<file path="src/rtl/retire_halt_dumper.sv">
// rtl/retire_halt_dumper.sv - end-of-run halt detector that dumps a data-memory window on a valid/ready stream
// Optional retired-instruction counter: define RETIRE_COUNT_EN.
module retire_halt_dumper #(
  parameter logic [31:0] HALT_PC        = 32'h0000009c,
  parameter logic [31:0] TIMEOUT_CYCLES = 32'd4000000,
  parameter logic [31:0] DUMP_BASE      = 32'd0,
  parameter logic [31:0] DUMP_WORDS     = 32'd1000,
  parameter int          ADDR_W         = 15,
  parameter int          DATA_W         = 32
) (
  input  logic              clk,
  input  logic              reset_n,
  input  logic              ret_valid,
  input  logic [31:0]       ret_pc,
  input  logic [DATA_W-1:0] ret_wb_data,
  output logic              mem_re,
  output logic [ADDR_W-1:0] mem_addr,
  input  logic [DATA_W-1:0] mem_rdata,
  output logic              dump_valid,
  input  logic              dump_ready,
  output logic [31:0]       dump_addr,
  output logic [DATA_W-1:0] dump_data,
  output logic              done,
  output logic [1:0]        halt_cause,
  output logic [DATA_W-1:0] final_wb,
  output logic [31:0]       cycle_count,
  output logic [31:0]       retire_count
);

  typedef enum logic [2:0] {
    S_RUN,
    S_FETCH,
    S_CAPTURE,
    S_PRESENT,
    S_DONE
  } state_t;

  localparam int          NBYTES       = DATA_W / 8;
  localparam logic [31:0] LAST_IDX     = (DUMP_WORDS == 32'd0) ? 32'd0 : DUMP_WORDS - 32'd1;
  localparam logic [31:0] TIMEOUT_LAST = TIMEOUT_CYCLES - 32'd1;
  localparam logic [31:0] CNT_MAX      = 32'hffff_ffff;

  state_t            state;
  state_t            state_next;
  logic [31:0]       idx;
  logic [31:0]       word_idx;
  logic              pc_hit;
  logic              timeout_hit;
  logic [DATA_W-1:0] rdata_rev;

  assign word_idx    = DUMP_BASE + idx;
  assign pc_hit      = ret_valid && (ret_pc == HALT_PC);
  assign timeout_hit = (TIMEOUT_CYCLES != 32'd0) && (cycle_count == TIMEOUT_LAST);

  // Display order: lowest-addressed byte ends up in the MSBs.
  always_comb begin
    rdata_rev = '0;
    for (int b = 0; b < NBYTES; b++) begin
      rdata_rev[8*(NBYTES-1-b) +: 8] = mem_rdata[8*b +: 8];
    end
  end

  always_ff @(posedge clk or negedge reset_n) begin
    if (!reset_n) begin
      state <= S_RUN;
    end else begin
      state <= state_next;
    end
  end

  always_comb begin
    state_next = state;
    mem_re     = 1'b0;
    mem_addr   = '0;
    dump_valid = 1'b0;
    done       = 1'b0;
    case (state)
      S_RUN: begin
        if (pc_hit || timeout_hit) begin
          state_next = (DUMP_WORDS == 32'd0) ? S_DONE : S_FETCH;
        end
      end
      S_FETCH: begin
        mem_re     = 1'b1;
        mem_addr   = ADDR_W'(word_idx);
        state_next = S_CAPTURE;
      end
      S_CAPTURE: begin
        state_next = S_PRESENT;
      end
      S_PRESENT: begin
        dump_valid = 1'b1;
        if (dump_ready) begin
          state_next = (idx == LAST_IDX) ? S_DONE : S_FETCH;
        end
      end
      S_DONE: begin
        done = 1'b1;
      end
      default: begin
        state_next = S_RUN;
      end
    endcase
  end

  always_ff @(posedge clk or negedge reset_n) begin
    if (!reset_n) begin
      idx         <= '0;
      cycle_count <= '0;
      halt_cause  <= 2'b00;
      final_wb    <= '0;
      dump_data   <= '0;
      dump_addr   <= '0;
    end else begin
      if (state == S_RUN) begin
        if (cycle_count != CNT_MAX) begin
          cycle_count <= cycle_count + 32'd1;
        end
        // A PC hit wins over a coincident timeout.
        if (pc_hit) begin
          final_wb   <= ret_wb_data;
          halt_cause <= 2'b01;
        end else if (timeout_hit) begin
          final_wb   <= '0;
          halt_cause <= 2'b10;
        end
      end
      if (state == S_CAPTURE) begin
        dump_data <= rdata_rev;
        dump_addr <= {word_idx[29:0], 2'b00};
      end
      if ((state == S_PRESENT) && dump_ready && (idx != LAST_IDX)) begin
        idx <= idx + 32'd1;
      end
    end
  end

`ifdef RETIRE_COUNT_EN
  always_ff @(posedge clk or negedge reset_n) begin
    if (!reset_n) begin
      retire_count <= '0;
    end else if ((state == S_RUN) && ret_valid && (retire_count != CNT_MAX)) begin
      retire_count <= retire_count + 32'd1;
    end
  end
`else
  assign retire_count = '0;
`endif

endmodule

</file>
<file path="config.mk">
export PLATFORM = asap7
export DESIGN_NAME = retire_halt_dumper
export DESIGN_NICKNAME = d
export VERILOG_FILES = /design/src/rtl/retire_halt_dumper.sv
export SDC_FILE = /design/constraint.sdc
export NUM_CORES = 1
export LEC_CHECK = 0
export ABC_AREA = 0
export BUFFER_PORTS_ARGS = -buffer_cell BUFx2_ASAP7_75t_R
export CAP_MARGIN = 20
export CORE_ASPECT_RATIO = 2
export CORE_MARGIN = 1
export CORE_UTILIZATION = 39
export CORNER = BC
export CTS_BUF_LIST = BUFx4_ASAP7_75t_R
export DETAILED_ROUTE_END_ITERATION = 12
export HOLD_SLACK_MARGIN = 6.0
export PLACE_DENSITY = 0.62
export SYNTH_ARGS = -nofsm -noshare
export SYNTH_HDL_FRONTEND = slang
export SYNTH_SLANG_ARGS = --single-unit
</file>
<file path="constraint.sdc">
# times in ps, capacitances in fF
create_clock -name clk -period 289 [get_ports clk]
set_input_delay 14.45 -clock clk [delete_from_list [all_inputs] [get_ports clk]]
set_output_delay 14.45 -clock clk [all_outputs]
set_load 5 [all_outputs]
</file>
# After elaboration in Yosys (flattened, before gate mapping)

Index checks and enable logic that the tools add are counted.

$add $sub $neg: 2
Eq/ne operators: 11
Mux-type cells: 12
Bitwise logic cells: 1
Reduce and logical (&&, ||, !) cells: 9

Operators with widths:

| kind                    | number |
|---|---|
| $add A32 B1 Y32 const B | 2 |
| $mux W32                | 2 |
| $eq A32 B10 Y1 const B  | 1 |
| $eq A32 B22 Y1 const B  | 1 |
| $eq A32 B8 Y1 const B   | 1 |
| $ne A32 B10 Y1 const B  | 1 |
| $ne A32 B32 Y1 const B  | 1 |
| $mux W15                | 1 |
| $pmux W3 S5             | 1 |
| $mux W3                 | 3 |
| $eq A3 B2 Y1 const B    | 2 |
| $mux W2                 | 2 |
| $ne A2 B2 Y1 const B    | 2 |
| $reduce_and A2 Y1       | 2 |
| $eq A3 B1 Y1 const B    | 1 |
| $eq A3 B3 Y1 const B    | 1 |
| $logic_and A1 B1 Y1     | 3 |
| $logic_not A3 Y1        | 1 |
| $mux W1                 | 3 |
| $reduce_and A3 Y1       | 1 |
| $reduce_bool A2 Y1      | 1 |
| $logic_or A1 B1 Y1      | 1 |
| $not A1 Y1              | 1 |

Flip-flop bits (word level): 163
Input port bits: 100
Output and inout bits: 180
Word-level logic and storage cells: 42

# Depth between registers and ports, before layout

Gate-level depths: netlist of run 1.

Depth after elaboration: 5
Mapped depth: 9
Depth with buffers taken out: 6

# Worst setup path before layout of run 1

Ideal clock, no wire load.

Path kind: register -> register
Start: register idx[2]
End: register idx[29]
Data arrival time: 250.5 ps
Slack: 23.8 ps
Cell stages (with the launch flop): 10
Buffers on the path: 3
Path through: DFFASRHQNx1 BUFx6f OR4x1 OR3x1 BUFx6f OR4x1 OR4x1 BUFx3 OR4x1 XOR2x2

Word-level cells in the longest chain between the ends: 2
Elaborated cells on any way between the ends: 3
Those cells by class: add/sub (1); eq/ne (1); reduce/logical (1)

Ends and longest elaborated chain:

| what                                                    | RTL line | RTL |
|---|---|---|
| start: declaration                                      | 45       | `logic [31:0] idx;` |
| start signal: assignment                                | 133      | `idx <= idx + 32'd1;` |
| branches (longest 2 deep; another with $add A32 B1 Y32) | --       |  |

Parallel ways; which one is timed is not known.
A chain may end at the register's enable or synchronous reset.

# Worst setup path in the final report of run 1

Start: register cycle_count[1]
End: register final_wb[27]

Word-level cells in the longest chain between the ends: 3

Ends and longest elaborated chain:

| what                         | RTL line | RTL |
|---|---|---|
| start: declaration           | 26       | `output logic [31:0] cycle_count,` |
| start signal: assignment     | 117      | `cycle_count <= cycle_count + 32'd1;` |
| $eq A32 B22 Y1               | 53       | `assign timeout_hit = (TIMEOUT_CYCLES != 32'd0) && (cycle_count == TIMEOUT_LAST);` |
| $reduce_bool A2 Y1 (no line) | --       |  |
| $reduce_and A2 Y1 (no line)  | --       |  |
| end signal: assignment       | 121      | `final_wb <= ret_wb_data;` |
| end: declaration             | 25       | `output logic [DATA_W-1:0] final_wb,` |

No other way between the ends.

==> run metrics, run 1 <==
CTS Buf Count=17; peak supply drop=3.59 mV; router iterations before antenna repair=4; most frequent cells in the layout=476 x BUFx2, 163 x DFFASRHQNx1, 163 x TIEHIx1; power density over the cells=10000 nW/um^2; Hold Slack=8.93 ps; setup tns final=0 ps; most common cell after layout, fill and taps aside=BUFx2; die height=26.1 um; Post-Synthesis Cells=757; Synth-to-Final Area Change=43.7%; initial DRC count=206; post-CTS sizing=0; worst-path fanout max=22; WL final=2.87 mm; via count of the routed design=9464; max-cap viol count=0; fin. max-slew vios=0; largest net degree at the start of global routing=40; Mean Syn Cell Area=0.150 um^2; Worst R2R Start=cycle_count[1]; Vias/cell=5.90; GRT overflow=0; vias in the first global route=8860; Post-CTS Setup Inserts=0; Hold WC Path Type=in2async; Clock Root Buffer=BUFx4; Slew headroom=58.5%; diode count=0; gpl congestion=0.572; dpl hpwl=1.96 mm; Crit Path Class=reg2reg; RR Endpoint=final_wb[27]; endpoints failing setup=0; cell row count=89; startpoint types=register; Final min period=274 ps; Unique masters post-synth=27; FMAX=3.65 GHz; Detail Route Antenna Nets=0; CTS Sinks=163; first-pass GRT wire length=4.48 mm; Lkg Pwr=85.6 nW; die area=367 um^2; CTS tree=built; critical path arrival=327 ps; drt drc=0; status=complete, no violations; GRT Util Overall=9.49%; WP data required=341 ps; post-synthesis sequential area ratio=54.5%; RSZ-0062 raised after global routing=no; Max Root-Sink Buffers=2; Final #Nets=1513; R2R depth=8; final period utilization=94.9%; insertion delay to the later sink of the worst-skew pair=57 ps; Core Area=288 um^2; Die X=14.1 um; H-tree Lvls=4; FF-to-FF setup slack=15 ps; Worst Tran Pin Value=133 ps; YS warnings=1; CP Launch Point=cycle_count[1]; Seq cells post-synth=163; starting density of the core=39.4%; per-cell routed wire length=1.79 um; cell area after synthesis=113 um^2; IO Pins=280; Hold Vio Cnt, Final=0; clk slew on worst S/H paths=20 ps; Final Skew=4.13 ps; fraction of layout cells with a size suffix above 1=48.0%; Port Buffers=245; Crit. End Element=register
[metrics by stage]
| step | total power (W) | instances | util (%) | worst slack, ps | cell area (um^2) |
|---|---|---|---|---|---|
| 2_1_floorplan | 0.000968 | 952 | - | 23.8 | 122 |
| 3_3_place_gp | 0.00111 | 1340 | 49.6 | 32.4 | 143 |
| 3_5_place_dp | 0.00111 | 1340 | 49.6 | 29.9 | 143 |
| 4_1_cts | 0.00164 | 1604 | 56.6 | 21.2 | 163 |
| 5_1_grt | 0.00169 | 1604 | 56.6 | 10.3 | 163 |
| 6_report | 0.00163 | 1604 | 56.6 | 14.8 | 163 |
[how the worst max path moves through the flow]
stage                              end  slack (ps)  cells after the start
after detailed placement        idx[4]          30                      6
after CTS                  final_wb[2]          21                      8
final                     final_wb[27]          15                      8
after global routing      final_wb[30]          10                      8
after floorplan                idx[29]          24                      9
after global placement          idx[4]          32                      6
[critical path, stage by stage, from the launching register on]
cell         delay, ps
DFFASRHQNx1         54
OR5x1               40
OR4x1               34
INVx1                8
AND5x1              36
OAI21x1             25
BUFx6f              25
AO32x1              27
BUFx2               14
[layer usage]
layer / wire length [um] / share of wire [%] / track usage [%]
M2: 1010 / 35 / 20.8
M3: 1350 / 47 / 18.9
M4: 382 / 13 / 4.05
M5: 122 / 4.3 / 3.05
M6: 1 / 0.035 / 0
M7: 0 / 0 / 0
[cell type report]
type	count	area [um^2]
sequential	163	61.8
tap	178	5.19
fill	1409	125
tie	197	8.62
multi-input combinational	385	40.2
clock inverter	14	1.30
clock buffer	18	1.84
timing repair buffer	511	38.0
inverter	138	6.04
[report_power, final]
part | internal (W) | switching, W
Clock | 0.000174 | 0.000311
Sequential | 0.000645 | 0.0000280
Combinational | 0.000189 | 0.000284
[state kept, by name, summed over array words and instances (netlist names)]
name,cells
idx,32
dump_data,32
cycle_count,32
dump_addr,30
halt_cause,2
final_wb,32
state,3
[cells in the mapped netlist]
master       count  area [um^2]
INVx1          138         6.04
OA21x2          33         3.37
OAI21x1         16         1.87
OA211x2          1        0.117
OR3x1           48         4.20
NOR3x1           2        0.321
TIEHIx1          1       0.0437
BUFx3            2        0.175
NAND2x1         34         2.97
AO21x1          34         2.97
AND2x2          47         4.11
XOR2x2          22         3.53
AOI21x1          2        0.233
BUFx4f           1        0.117
AND3x1           4        0.350
AND4x1           8        0.816
OR2x2           12         1.05
XNOR2x2         25         4.01
BUFx2           63         4.59
OR4x1           31         3.16
NOR2x1          21         1.84
OR5x1            8        0.933
AND5x1           5        0.583
AO32x1          32         3.73
BUFx6f           3        0.437
DFFASRHQNx1    163         61.8
TIELOx1          1       0.0437
[cells by family after synthesis]
group	synth area share [%]
simple gates	17.9
buf+inv	10.0
flops	54.5
compound gates	10.8
xor+xnor	6.65
other cells	0.0771
[what timing repair did]
item                       CTS  global route
hold endpoints to repair   125             0
hold buffers               232             0
setup endpoints to repair    0             0
(Power assumes the default switching activity.)
==> run 2: changes to the inputs <==
--- a/config.mk
+++ b/config.mk
@@ -8,14 +8,16 @@
 export ABC_AREA = 0
 export BUFFER_PORTS_ARGS = -buffer_cell BUFx2_ASAP7_75t_R
 export CAP_MARGIN = 20
+export CELL_PAD_IN_SITES_DETAIL_PLACEMENT = 0
+export CELL_PAD_IN_SITES_GLOBAL_PLACEMENT = 1
 export CORE_ASPECT_RATIO = 2
 export CORE_MARGIN = 1
-export CORE_UTILIZATION = 39
+export CORE_UTILIZATION = 25
 export CORNER = BC
 export CTS_BUF_LIST = BUFx4_ASAP7_75t_R
 export DETAILED_ROUTE_END_ITERATION = 12
 export HOLD_SLACK_MARGIN = 6.0
-export PLACE_DENSITY = 0.62
+export PLACE_DENSITY = 0.53
 export SYNTH_ARGS = -nofsm -noshare
 export SYNTH_HDL_FRONTEND = slang
 export SYNTH_SLANG_ARGS = --single-unit
==> run 2 against run 1 <==
Worst hold slack improved by 2.9 ps; highest routed layer is now M5; routed wire length grew 6.7%; critical path depth unchanged; non-clock buffer count grew 7; first-iteration DRC count is 51% lower; count of clock-buffer cells in the layout stayed put; via count down 2.7%; die area up 49%; utilization is 20 points lower; critical endpoint is now final_wb[16]; clock power grew 8.2%; global-route usage down 2.7 points; combinational power about the same.
==> run metrics, run 2 (synthesis gave the netlist of run 1 again) <==
Final #Nets=1520 (was 1513); drt drc=0 (unchanged); FMAX=3.64 GHz (was 3.65 GHz); IO Pins=280 (unchanged); CTS tree=built (unchanged); Detail Route Antenna Nets=0 (unchanged); gpl congestion=0.525 (was 0.572); Slew headroom=49.0% (was 58.5%); Synth-to-Final Area Change=45.8% (was 43.7%); Psw=0.000651 W (was 0.000623 W); per-cell routed wire length=1.85 um (was 1.79 um); most common cell after layout, fill and taps aside=BUFx2 (unchanged); WP data required=344 ps (was 341 ps); Core Area=450 um^2 (was 288 um^2); worst-path fanout max=32 (was 22); diode count=0 (unchanged); Hold WC Path Type=in2reg (was in2async); insertion delay to the later sink of the worst-skew pair=60 ps (was 57 ps); Max Root-Sink Buffers=2 (unchanged); vias in the first global route=9005 (was 8860); placed cell area=145 um^2 (was 143 um^2); max-cap viol count=0 (unchanged); via count of the routed design=9205 (was 9464); Hold Vio Cnt, Final=0 (unchanged); starting density of the core=25.2% (was 39.4%); endpoints failing setup=0 (unchanged); part of the power in the clock network=31.5% (was 29.7%); Worst R2R Start=cycle_count[25] (was cycle_count[1]); status=complete, no violations (unchanged); router iterations before antenna repair=4 (unchanged); RSZ-0062 raised after global routing=no (unchanged); clk slew on worst S/H paths=23 ps (was 20 ps); peak supply drop=2.92 mV (was 3.59 mV); FF-to-FF setup slack=14 ps (was 15 ps); Fillers=2286 (was 1409); Clock Root Buffer=BUFx4 (unchanged); hold path depth=6; largest net degree at the start of global routing=43 (was 40); Post-Route Utilization=36.7% (was 56.6%); first-pass GRT wire length=4.71 mm (was 4.48 mm); Vias/cell=5.56 (was 5.90); Total Power=0.00167 W (was 0.00163 W); Combinational Power Share=28.3% (was 29.0%); R2R depth=8 (unchanged); CP Launch Point=cycle_count[25] (was cycle_count[1]); Crit. End Element=register (unchanged); critical path arrival=329 ps (was 327 ps); WL final=3.06 mm (was 2.87 mm); Crit Path Class=reg2reg (unchanged); die area=548 um^2 (was 367 um^2); Port Buffers=245 (unchanged); hold path start=mem_rdata[20]; CTS Sinks=163 (unchanged); CTS Buf Count=17 (unchanged); fin area=165 um^2 (was 163 um^2); Worst Tran Pin Value=163 ps (was 133 ps); GRT overflow=0 (unchanged); most frequent cells in the layout=476 x BUFx2, 163 x DFFASRHQNx1, 163 x TIEHIx1 (unchanged); die height=32.1 um (was 26.1 um); Die X=17.1 um (was 14.1 um); Final Skew=5.47 ps (was 4.13 ps); H-tree Lvls=4 (unchanged); initial DRC count=101 (was 206); Lkg Pwr=86.7 nW (was 85.6 nW); final period utilization=95.0% (was 94.9%); internal power=0.00102 W (was 0.00101 W); dpl hpwl=2.23 mm (was 1.96 mm); sw frac=39.0% (was 38.2%); GRT Util Overall=6.81% (was 9.49%); startpoint types=register (unchanged); fin. max-slew vios=0 (unchanged); cell row count=111 (was 89); fraction of layout cells with a size suffix above 1=48.3% (was 48.0%); Seq pwr share=40.2% (was 41.2%); Hold Slack=11.9 ps (was 8.93 ps); power density over the cells=10100 nW/um^2 (was 10000 nW/um^2); setup tns final=0 ps (unchanged); Final min period=275 ps (was 274 ps)
==> run 2: cell count changes in the layout (fill, tap and decap cells not counted) <==
cell          previous run  this run
INVx2                    4         1
OR3x1                   48        47
BUFx3                   31        37
CKINVDCx6p67             0         1
INVx3                    5         4
OR3x2                    0         1
INVx4                    2         3
INVx5                    2         4
BUFx6f                   4         5
==> run 2: metrics by stage <==
step | setup WS, ps | instances
after global routing | 8.07 | 1655
after CTS | 7.05 | 1654
final | 14.4 | 1655
after floorplan | 23.8 | 952
after global placement | 32.4 | 1391
after detailed placement | 31.1 | 1391
==> run 2: repair_timing <==
item | CTS | global route
hold buffers | 231 | 1
hold endpoints to repair | 109 | 4
setup endpoints to repair | 0 | 1
resized for setup | 0 | 1
setup buffers | 0 | 0
==> run 2: path summary, 6_finish.rpt <==
path / to
setup reg to reg: final_wb[16]
setup / recovery: final_wb[16]
min in group asynchronous: dump_addr[30]
max in group asynchronous: dump_addr[8]
hold / removal: dump_data[12]
hold reg to reg: halt_cause[1]
==> run 2: critical path: stages (launching register included) <==
cell and delay [ps]:
DFFASRHQNx1 58, AND4x1 25, AND5x1 31, AND3x1 19
AND5x1 36, OAI21x1 10, BUFx3 23, AO32x1 35
BUFx2 14
==> run 2: area by class of cell <==
cell class	instances	area, um^2	share of cell area (%)
Tap cell	222	6.47	3.92
Clock inverter	14	1.69	1.02
Clock buffer	18	1.84	1.11
Sequential cell	163	61.8	37.4
Inverter	138	6.04	3.65
Tie cell	197	8.62	5.21
Timing Repair Buffer	518	38.7	23.4
Multi-Input combinational cell	385	40.2	24.3
==> run 2: power groups by stage <==
| stage | clock, W | combinational [W] | sequential (W) |
|---|---|---|---|
| final | 0.000525 | 0.000473 | 0.000670 |
| after global routing | 0.000571 | 0.000496 | 0.000674 |
| after CTS | 0.000547 | 0.000475 | 0.000670 |
| after detailed placement | 0 | 0.000424 | 0.000689 |
| after global placement | 0 | 0.000424 | 0.000689 |
| after floorplan | 0 | 0.000277 | 0.000691 |
==> run 2: routing by layer <==
metal	wire [um]	track usage (%)	vias up
M1	-	-	3556
M2	1130	14.1	5053
M3	1540	14.4	487
M4	265	2.38	109
M5	122	2.33	0
M6	0	0	0
M7	0	0	-
